==> src/rtl/store_byte_serializer_pkg.sv <==
// Shared definitions for the store byte serializer: store-size codes, FSM states
// and small decode helpers used by the top level.
package store_byte_serializer_pkg;

  localparam logic [1:0] SIZE_B = 2'b00;
  localparam logic [1:0] SIZE_H = 2'b01;
  localparam logic [1:0] SIZE_W = 2'b10;

  typedef enum logic [1:0] {
    ST_IDLE,
    ST_SEND,
    ST_RESP
  } state_t;

  // Index of the final beat (N-1), kept in 2 bits so N=4 never needs a third bit.
  function automatic logic [1:0] last_beat(input logic [1:0] size);
    case (size)
      SIZE_B:  last_beat = 2'd0;
      SIZE_H:  last_beat = 2'd1;
      default: last_beat = 2'd3;
    endcase
  endfunction

  function automatic logic req_bad(input logic [1:0] size, input logic [1:0] lsb);
    case (size)
      SIZE_B:  req_bad = 1'b0;
      SIZE_H:  req_bad = lsb[0];
      SIZE_W:  req_bad = (lsb != 2'b00);
      default: req_bad = 1'b1;
    endcase
  endfunction

endpackage

==> src/rtl/store_byte_serializer_if.sv <==
// Request and byte-wide memory bus of the store byte serializer.
interface store_byte_serializer_if #(
  parameter int unsigned ADDR_W = 32
);
  logic              req_valid;
  logic              req_ready;
  logic [31:0]       req_data;
  logic [ADDR_W-1:0] req_addr;
  logic [1:0]        req_size;
  logic              mem_we;
  logic [ADDR_W-1:0] mem_addr;
  logic [7:0]        mem_wdata;
  logic              mem_ack;
  logic              done;
  logic              err;

  modport master (
    output req_valid, req_data, req_addr, req_size, mem_ack,
    input  req_ready, mem_we, mem_addr, mem_wdata, done, err
  );

  modport slave (
    input  req_valid, req_data, req_addr, req_size, mem_ack,
    output req_ready, mem_we, mem_addr, mem_wdata, done, err
  );
endinterface

==> src/rtl/store_byte_serializer_byte_lane_select.sv <==
// Picks byte lane idx (little-endian) out of a 32-bit word; purely combinational.
module byte_lane_select (
  input  logic [31:0] word,
  input  logic [1:0]  idx,
  output logic [7:0]  lane
);
  always_comb begin
    lane = '0;
    case (idx)
      2'd0: lane = word[7:0];
      2'd1: lane = word[15:8];
      2'd2: lane = word[23:16];
      2'd3: lane = word[31:24];
      default: lane = '0;
    endcase
  end
endmodule

==> src/rtl/store_byte_serializer.sv <==
// Serializes an SB/SH/SW store operand onto a byte-wide memory port, one acked
// beat at a time, little-endian, with alignment checking and per-beat timeout.
module store_byte_serializer
  import store_byte_serializer_pkg::*;
#(
  parameter int unsigned ADDR_W  = 32,
  parameter int unsigned TIMEOUT = 16
) (
  input  logic                     clk,
  input  logic                     rst_n,
  store_byte_serializer_if.slave   bus
);

  localparam int unsigned TW = (TIMEOUT > 0) ? $clog2(TIMEOUT + 1) : 1;
  localparam logic [TW-1:0] TLAST = TW'((TIMEOUT > 0) ? TIMEOUT - 1 : 0);

  state_t            state;
  logic [31:0]       data_q;
  logic [ADDR_W-1:0] addr_q;
  logic [1:0]        last_q;
  logic [1:0]        beat;
  logic [TW-1:0]     tcnt;

  logic [31:0]       lane_word;
  logic [1:0]        lane_idx;
  logic [7:0]        lane_byte;
  logic              timed_out;

  // The lane mux looks one beat ahead so mem_wdata can be registered with mem_addr.
  always_comb begin
    lane_word = data_q;
    lane_idx  = beat + 2'd1;
    if (state == ST_IDLE) begin
      lane_word = bus.req_data;
      lane_idx  = '0;
    end
  end

  byte_lane_select u_lane (
    .word (lane_word),
    .idx  (lane_idx),
    .lane (lane_byte)
  );

  assign bus.req_ready = (state == ST_IDLE);
  assign timed_out     = (TIMEOUT != 0) && (tcnt == TLAST);

  always_ff @(posedge clk) begin
    if (!rst_n) begin
      state         <= ST_IDLE;
      data_q        <= '0;
      addr_q        <= '0;
      last_q        <= '0;
      beat          <= '0;
      tcnt          <= '0;
      bus.mem_we    <= 1'b0;
      bus.mem_addr  <= '0;
      bus.mem_wdata <= '0;
      bus.done      <= 1'b0;
      bus.err       <= 1'b0;
    end else begin
      bus.done <= 1'b0;
      bus.err  <= 1'b0;
      unique case (state)
        ST_IDLE: begin
          if (bus.req_valid) begin
            data_q <= bus.req_data;
            addr_q <= bus.req_addr;
            last_q <= last_beat(bus.req_size);
            beat   <= '0;
            tcnt   <= '0;
            if (req_bad(bus.req_size, bus.req_addr[1:0])) begin
              bus.err <= 1'b1;
              state   <= ST_RESP;
            end else begin
              bus.mem_we    <= 1'b1;
              bus.mem_addr  <= bus.req_addr;
              bus.mem_wdata <= lane_byte;
              state         <= ST_SEND;
            end
          end
        end
        ST_SEND: begin
          // An ack in the final timeout cycle still completes the beat.
          if (bus.mem_ack) begin
            tcnt <= '0;
            if (beat == last_q) begin
              bus.mem_we <= 1'b0;
              bus.done   <= 1'b1;
              state      <= ST_RESP;
            end else begin
              beat          <= beat + 2'd1;
              bus.mem_addr  <= {addr_q[ADDR_W-1:2], addr_q[1:0] + beat + 2'd1};
              bus.mem_wdata <= lane_byte;
            end
          end else if (timed_out) begin
            bus.mem_we <= 1'b0;
            bus.err    <= 1'b1;
            state      <= ST_RESP;
          end else begin
            tcnt <= tcnt + TW'(1);
          end
        end
        ST_RESP: state <= ST_IDLE;
        default: state <= ST_IDLE;
      endcase
    end
  end

endmodule
==> src/flat_wrapper.sv <==
// flat-port wrapper written by rule: the top's interface ports become plain ports
module store_byte_serializer_flat import store_byte_serializer_pkg::*;
#(
  parameter int unsigned ADDR_W  = 32,
  parameter int unsigned TIMEOUT = 16
)
  (clk, rst_n, bus_req_valid, bus_req_data, bus_req_addr, bus_req_size, bus_mem_ack, bus_req_ready, bus_mem_we, bus_mem_addr, bus_mem_wdata, bus_done, bus_err);
  store_byte_serializer_if #(.ADDR_W(ADDR_W)) bus_i ();
  input  logic clk;
  input  logic rst_n;
  input wire logic [$bits(bus_i.req_valid)-1:0] bus_req_valid;
  input wire logic [$bits(bus_i.req_data)-1:0] bus_req_data;
  input wire logic [$bits(bus_i.req_addr)-1:0] bus_req_addr;
  input wire logic [$bits(bus_i.req_size)-1:0] bus_req_size;
  input wire logic [$bits(bus_i.mem_ack)-1:0] bus_mem_ack;
  output wire logic [$bits(bus_i.req_ready)-1:0] bus_req_ready;
  output wire logic [$bits(bus_i.mem_we)-1:0] bus_mem_we;
  output wire logic [$bits(bus_i.mem_addr)-1:0] bus_mem_addr;
  output wire logic [$bits(bus_i.mem_wdata)-1:0] bus_mem_wdata;
  output wire logic [$bits(bus_i.done)-1:0] bus_done;
  output wire logic [$bits(bus_i.err)-1:0] bus_err;
  assign bus_i.req_valid = bus_req_valid;
  assign bus_i.req_data = bus_req_data;
  assign bus_i.req_addr = bus_req_addr;
  assign bus_i.req_size = bus_req_size;
  assign bus_i.mem_ack = bus_mem_ack;
  assign bus_req_ready = bus_i.req_ready;
  assign bus_mem_we = bus_i.mem_we;
  assign bus_mem_addr = bus_i.mem_addr;
  assign bus_mem_wdata = bus_i.mem_wdata;
  assign bus_done = bus_i.done;
  assign bus_err = bus_i.err;
  store_byte_serializer #(.ADDR_W(ADDR_W), .TIMEOUT(TIMEOUT)) u_core (.clk(clk), .rst_n(rst_n), .bus(bus_i));
endmodule
==> config.mk <==
export PLATFORM = asap7
export DESIGN_NAME = store_byte_serializer_flat
export DESIGN_NICKNAME = d
export VERILOG_FILES = /design/src/rtl/store_byte_serializer_pkg.sv /design/src/rtl/store_byte_serializer_if.sv /design/src/rtl/store_byte_serializer_byte_lane_select.sv /design/src/rtl/store_byte_serializer.sv /design/src/flat_wrapper.sv
export SDC_FILE = /design/constraint.sdc
export NUM_CORES = 1
export LEC_CHECK = 0
export BUFFER_PORTS_ARGS = -buffer_cell BUFx2_ASAP7_75t_R
export CAP_MARGIN = 20
export CORE_ASPECT_RATIO = 0.8
export CORE_MARGIN = 1
export CORE_UTILIZATION = 50
export CORNER = WC
export DETAILED_ROUTE_END_ITERATION = 10
export PLACE_DENSITY = 0.73
export SYNTH_ARGS = -nofsm -noshare
export SYNTH_HDL_FRONTEND = slang
export SYNTH_HIERARCHICAL = 1
export SYNTH_MINIMUM_KEEP_SIZE = 0
export SYNTH_SLANG_ARGS = --single-unit
==> constraint.sdc <==
# times in ps, capacitances in fF
create_clock -name clk -period 1360 [get_ports clk]
set_clock_uncertainty 15 [all_clocks]
set_input_delay 68 -clock clk [delete_from_list [all_inputs] [get_ports clk]]
set_output_delay 68 -clock clk [all_outputs]
set_load 1 [all_outputs]
==> run metrics, run 1 <==
adder-cell area share of the yosys netlist=0%; Setup crit start kind=register; Synth top area share=37.2%; all-layer global routing usage=8.99%; CP peak stage delay=157 ps; Area contributors post-synth=DFFHQNx1 (37%), OA211x2 (16%), NAND2x1 (14%); Worst Path Arrival=874 ps; Syn Nets=838; Mapped Cells=768; grt ovf=0; number of I/O pins=114; Final Hold Fails=0; Die Area=between 200 and 250 µm²; fin cells=roughly 950; Antenna Cells=0; PD cells=2360 nW/µm²; Routability Congestion=0.565; status=completed; via count of the first global-routing pass=6,054; most frequent CP cell=OA211x2; layout cell share with drive strength beyond 1=between 40% and 50%; initial DRC count=184; crit path launch=u_core/state[1]; post-route clock period utilization=58.2%; simple-gate share of the synthesized area=22.2%; Starting Density=51.4%; H-tree levels=4; Placed Cells=840; XOR/XNOR Fraction of Synth Area=1.06%; drt first pass iters=4; routed len/inst=1.90 µm; first-pass GRT wire length=2880 µm; clk slew on worst S/H paths=between 20 and 25 ps; Top Family by Delay on Critical Path=simple AND/OR/NAND/NOR gates; syn_area_per_cell=0.121 µm²; largest family of logic cells by synthesized area=compound AO/OA/AOI/OAI gates; DR vias/cell=7.06; Synth Flop Type=DFFHQNx1; TNS Setup=0 ps; CP Max Fanout=38; Worst EP required=1442 ps; sequential share of the synthesized area=37.2%; max_cap viols=0; CP Buf/Inv Count=1; Yosys reg bits=118; largest net degree at the start of global routing=94; Final Critical Period=791 ps; Fmax=1260 MHz; final setup fails=0; area delta synth->final=14.0%; Site Rows=44; Antenna Nets Post-Route=0; WL final=between 1500 and 2000 µm; Yosys cell types=32; input/output buffers=approximately 110; Final Cell Area=106 µm²; Placed Area=just over 90 µm²; worst r2r src=u_core/state[1]; Critical Setup Path Class=reg -> reg; Die Span X=roughly 17 µm; Nets=920; max-slew violation count=0; Crit-path slowest cell=BUFx2; fraction of registers with async set/reset=0%; placeable core area=180 µm²; post-cts sizing count=0; CTS Buffer Depth=2; sw frac=25.4%; post-synth top area cell=DFFHQNx1; hpwl dp=about 1200 µm; Sw Pwr=0.0632 mW; drt drc=0; Die H=14.2 µm; CTS root buf=BUFx4; compound-gate portion of the synthesized area=24.9%; total CTS buffers=17; Skew-Pair Late Insertion Delay=122 ps; Lkg Pwr=1270 nW; internal power=0.184 mW; # clock sinks=118; DR vias=6,716; Logic pwr share=18.8%; TritonCTS clock tree=done; Reg power frac=38.0%; Clock power frac=43.2%; Finished Core Util=between 50% and 60%; min-delay src=bus_req_addr[23]; Slew @ Worst Pin=263 ps; area of the mapped netlist=~93 µm²; VDD IR max=~1.3 mV; Syn. warnings=34; unrepaired setup endpoints after global routing=no; Slew headroom=17.7%; HP Class=in -> reg; Crit. End Element=register; worst-path cell chain=NAND2x2, BUFx2, AND2x2, NAND2x1, OA211x2, NOR2x2, OR2x2, OA211x2
## worst min-delay path, stage by stage
cell,delay [ps]
BUFx2,23
BUFx2,28
OA211x2,47
## sequential cells by signal (all words and copies together) (netlist names)
signal and cells:
u_core/bus.done 1, u_core/bus.err 1, u_core/beat 2, u_core/state 2
u_core/last_q 2, u_core/bus.mem_addr 32, u_core/bus.mem_we 1, u_core/addr_q 32
u_core/bus.mem_wdata 8, u_core/data_q 32, u_core/tcnt 5
## cells in the mapped netlist (all sizes together) (3+ instances only)
cell and n:
NAND2 150, BUF 135, OA211 125, DFFHQN 118
INV 72, AO21 39, OA21 39, AND3 36
OR2 11, NOR2 10, AND2 5, AND4 5
OR3 5, XNOR2 4, OAI21 3
## metal layers
metal / global-route usage [%] / vias to the layer above / routed length (µm)
M7: 0 / - / 0
M5: 3.10 / 0 / 69
M6: 0 / 0 / 0
M1: - / 2673 / -
M3: 15.8 / 431 / 801
M4: 3.20 / 78 / 168
M2: 21.9 / 3534 / 771
## kinds of logic (layout without fill, tap and decap cells)
kind of cell	after synthesis	after routing
AOI/OAI and AO/OA	211	211
xor gates and xnor gates	6	6
buffers and inverters	207	302
DFF	118	118
and+or+nand+nor	226	226
## through the flow
| step | setup slack [ps] | power (mW) | hold slack [ps] |
|---|---|---|---|
| floorplan | 814 | 0.137 | 64.1 |
| global placement | 600 | 0.140 | 91.0 |
| detailed placement | 581 | 0.141 | 92.7 |
| CTS | 579 | 0.249 | 4.39 |
| global route | 543 | 0.256 | 0.0156 |
| finish | 569 | 0.249 | 8.43 |
## final timing paths
path	slack [ps]	end	depth (start not counted)
max reg2reg	569	u_core/bus.mem_wdata[6]	8
min reg2reg	92	u_core/tcnt[0]	1
max	569	u_core/bus.mem_wdata[6]	8
min	8	u_core/addr_q[23]	3
## timing repair
item                                    4_1_cts  5_1_grt
endpoints found under the hold margin        66       12
hold buffers                                 67       12
setup buffers                                 0        0
endpoints found under the setup margin        0        0
## final cells by class
type | instances | area (µm²)
Fill cell | 926 | 74.8
Multi-Input combinational cell | 443 | 44.6
Sequential cell | 118 | 34.4
Timing Repair Buffer | 198 | 14.5
Clock buffer | 23 | 5.44
Inverter | 72 | 3.19
Tap cell | 88 | 2.57
Clock inverter | 9 | 0.846
## power groups by stage
| stage | Sequential, mW | Combinational [mW] | Clock, mW |
|---|---|---|---|
| after global placement | 0.0970 | 0.0432 | 0 |
| after CTS | 0.0946 | 0.0463 | 0.108 |
| final | 0.0946 | 0.0468 | 0.108 |
| after detailed placement | 0.0971 | 0.0436 | 0 |
| after floorplan | 0.0965 | 0.0403 | 0 |
| after global routing | 0.0949 | 0.0492 | 0.112 |
## cells in the final DEF (no fill, tap or decap), types with 2 or more instances in the layout
master	instances
INVx6	3
AND2x2	5
OA21x2	39
INVx3	5
NOR2x1	2
XOR2x2	2
BUFx3	2
INVx5	2
BUFx2	195
NAND2x1	148
AND3x1	36
NAND2x2	2
AND5x1	2
INVx1	70
OAI21x1	3
BUFx10	17
NOR2x2	8
BUFx4	2
AOI21x1	2
XNOR2x2	3
AO21x1	38
DFFHQNx1	118
AND4x1	3
AND4x2	2
OA211x2	125
BUFx24	4
OR3x1	5
OR2x2	11
AO32x1	2
No activity file was read; power rests on OpenSTA's default activity.
==> run 2, diff against run 1 <==
- ABC_AREA: default -> 1
- PLACE_DENSITY: 0.73 -> 0.75
- clock period: 1360 -> 690 ps (I/O delays scaled with it)
==> run 2 against run 1 <==
Clock-buffer cell count rose by 8. Die area up 6.3%. Critical path depth is 2 higher. Fmax grew 31%. Clock power grew 100%. Cell area increased by 15%. Worst hold slack got worse by 2.6 ps. Register-to-register slack got worse by 480 ps. Highest routed layer unchanged. Synthesized cell count is 7.8% higher. Critical path type unchanged. Largest power group unchanged.
==> run metrics, run 2 <==
number of I/O pins=114; most frequent cells in the layout=BUFx2 (309), NOR2x1 (166), DFFHQNx1 (118); commonest non-fill, non-tap cell in the layout=BUFx2; hpwl dp=between 1000 and 1500 µm; DR vias/cell=6.21; Reg2Reg Capture Point=u_core/bus.mem_wdata[1]; Slew headroom=about 22%; Slew @ Worst Pin=248 ps; routed len/inst=1.62 µm; post-place setup slack=108 ps; Starting Density=50.9%; via count of the first global-routing pass=6,698; Area contributors post-synth=DFFHQNx1 (35%), NOR2x1 (15%), OA211x2 (7.4%); Setup Fix Bufs, Post-CTS=0; CP Max Fanout=48; area delta synth->final=22.4%; HP Class=in -> reg; final setup fails=0; Syn. warnings=34; Pwr Total=0.568 mW; CTS Buffer Depth=2; Synth Flop Type=DFFHQNx1; Skew-Pair Late Insertion Delay=121 ps; Final Hold Fails=0; Antenna Nets Post-Route=0; Critical Setup Path Class=reg -> reg; placeable core area=between 150 and 200 µm²; WL final=roughly 1900 µm; slack of the worst reg-to-reg path=around 87 ps; Finished Core Util=62.3%; Lkg Pwr=between 1000 and 1500 nW; Worst Path Arrival=698 ps; post-cts sizing count=0; input/output buffers=113; total CTS buffers=17; drt drc=0; M3 wire length=~850 µm; PD cells=~4700 nW/µm²; drt first pass iters=3; Worst Hold End=u_core/addr_q[18]; Yosys cell types=26; sequential share of the synthesized area=34.7%; fraction of registers with async set/reset=0%; Die H=14.6 µm; Site Rows=46; Mapped Cells=828; wire length on M2=798 µm; top flop regs=u_core/addr_q: 32 flops, u_core/bus.mem_addr: 32 flops, u_core/data_q: 32 flops; max_cap viols=0; TritonCTS clock tree=done; Setup crit start kind=register; post-route clock period utilization=87.4%; H-tree levels=4; Worst R2R Path Depth=10; Synth top area share=34.7%; most common library cells after synthesis=NOR2x1 (166), DFFHQNx1 (118), BUFx2 (96), INVx1 (84), NAND2x1 (76); Antenna Cells=0; syn_area_per_cell=0.120 µm²; count leader, synth=NOR2x1; Syn Nets=898; Die Span X=about 18 µm; Worst EP required=785 ps; Nets=1,113; DR vias=a little over 7,000; # clock sinks=118; layout cell share with drive strength beyond 1=41.9%; Placed Cells=between 900 and 1,000; Routability Congestion=0.553; min-delay src=bus_req_addr[18]; first-pass GRT wire length=between 3000 and 4000 µm; Crit. End Element=register; WHS Path Cells=4; Die Area=259 µm²; Yosys reg bits=118; area of the mapped netlist=99.3 µm²; all-layer global routing usage=around 8.9%; worst r2r src=u_core/state[1]; unrepaired setup endpoints after global routing=no; post-synth top area cell=DFFHQNx1; TNS Setup=0 ps; fin cells=1,147; initial DRC count=152; M4 WL post-DR=137 µm; Final Critical Period=603 ps; clk slew on worst S/H paths=21 ps; Fmax=1660 MHz; VDD IR max=approximately 2.3 mV; grt ovf=0; CTS root buf=BUFx4; max-slew violation count=0; status=completed; largest net degree at the start of global routing=73; Setup WS post-layout=87.1 ps
[run 2: cell types whose count changed in the layout (fill, tap and decap cells not counted), moves of 24 or more]
cell     before  now
OAI21x1       3   47
NOR3x1        0   26
OA211x2     125   63
BUFx2       195  309
NOR2x1        2  166
NAND2x1     148   76
AND3x1       36   12
AO21x1       38   66
OA21x2       39    6
[run 2: what timing repair did]
item                                    CTS  global route
endpoints found under the setup margin    0             0
hold buffers                            158            32
endpoints found under the hold margin   104            32
[run 2: cells by family (layout without fill, tap and decap cells)]
family,Yosys count,after routing,synth area share [%]
AOI/OAI and AO/OA,194,194,20.8
xor gates and xnor gates,7,7,1.13
buffers and inverters,207,434,14.3
DFF,118,118,34.7
and+or+nand+nor,302,302,29.2
[run 2: cell type report]
class	instances	area, µm²
inverter	89	4.07
tap	92	2.68
fill	1004	73.6
clock buffer	31	6.49
multi-input combinational	503	50.7
sequential	118	34.4
timing repair buffer	314	23.2
[run 2: worst max path at each step]
stage | start | end | slack (ps)
CTS | u_core/state[1] | u_core/bus.mem_wdata[3] | 100
global placement | u_core/state[1] | u_core/bus.mem_wdata[5] | 118
detailed placement | u_core/state[1] | u_core/bus.mem_wdata[3] | 108
global route | u_core/state[1] | u_core/bus.mem_wdata[6] | 63
floorplan | u_core/state[1] | u_core/bus.mem_wdata[3] | 181
finish | u_core/state[1] | u_core/bus.mem_wdata[1] | 87
[run 2: power breakdown]
part | switching, mW | internal [mW]
sequential | 0.0115 | 0.188
clock | 0.0651 | 0.153
combinational | 0.0797 | 0.0690
total | 0.156 | 0.410
[run 2: worst max-delay path: stages, from the launching register on]
cell and delay (ps):
DFFHQNx1 127, AND2x4 81, BUFx3 121, NOR2x1 47, AO21x1 42, INVx1 19, NOR3x1 22, NOR2x1 25
NAND2x1 21, NOR2x1 21, NOR2x1 26
[run 2: per-layer routing]
layer,vias to the layer above,share of wire [%],GRT usage [%]
M4,72,7.4,3.02
M3,311,46,16.5
M7,-,0,0
M1,3019,-,-
M2,3716,43,21.2
M6,0,0,0
M5,0,3.9,2.73
[run 2: per-stage QoR]
stage | instance area, µm² | hold WS [ps]
floorplan | 99.3 | 36.6
global placement | 101 | 65.1
detailed placement | 101 | 65.5
CTS | 119 | 0.0103
global route | 122 | 0.107
finish | 122 | 5.84
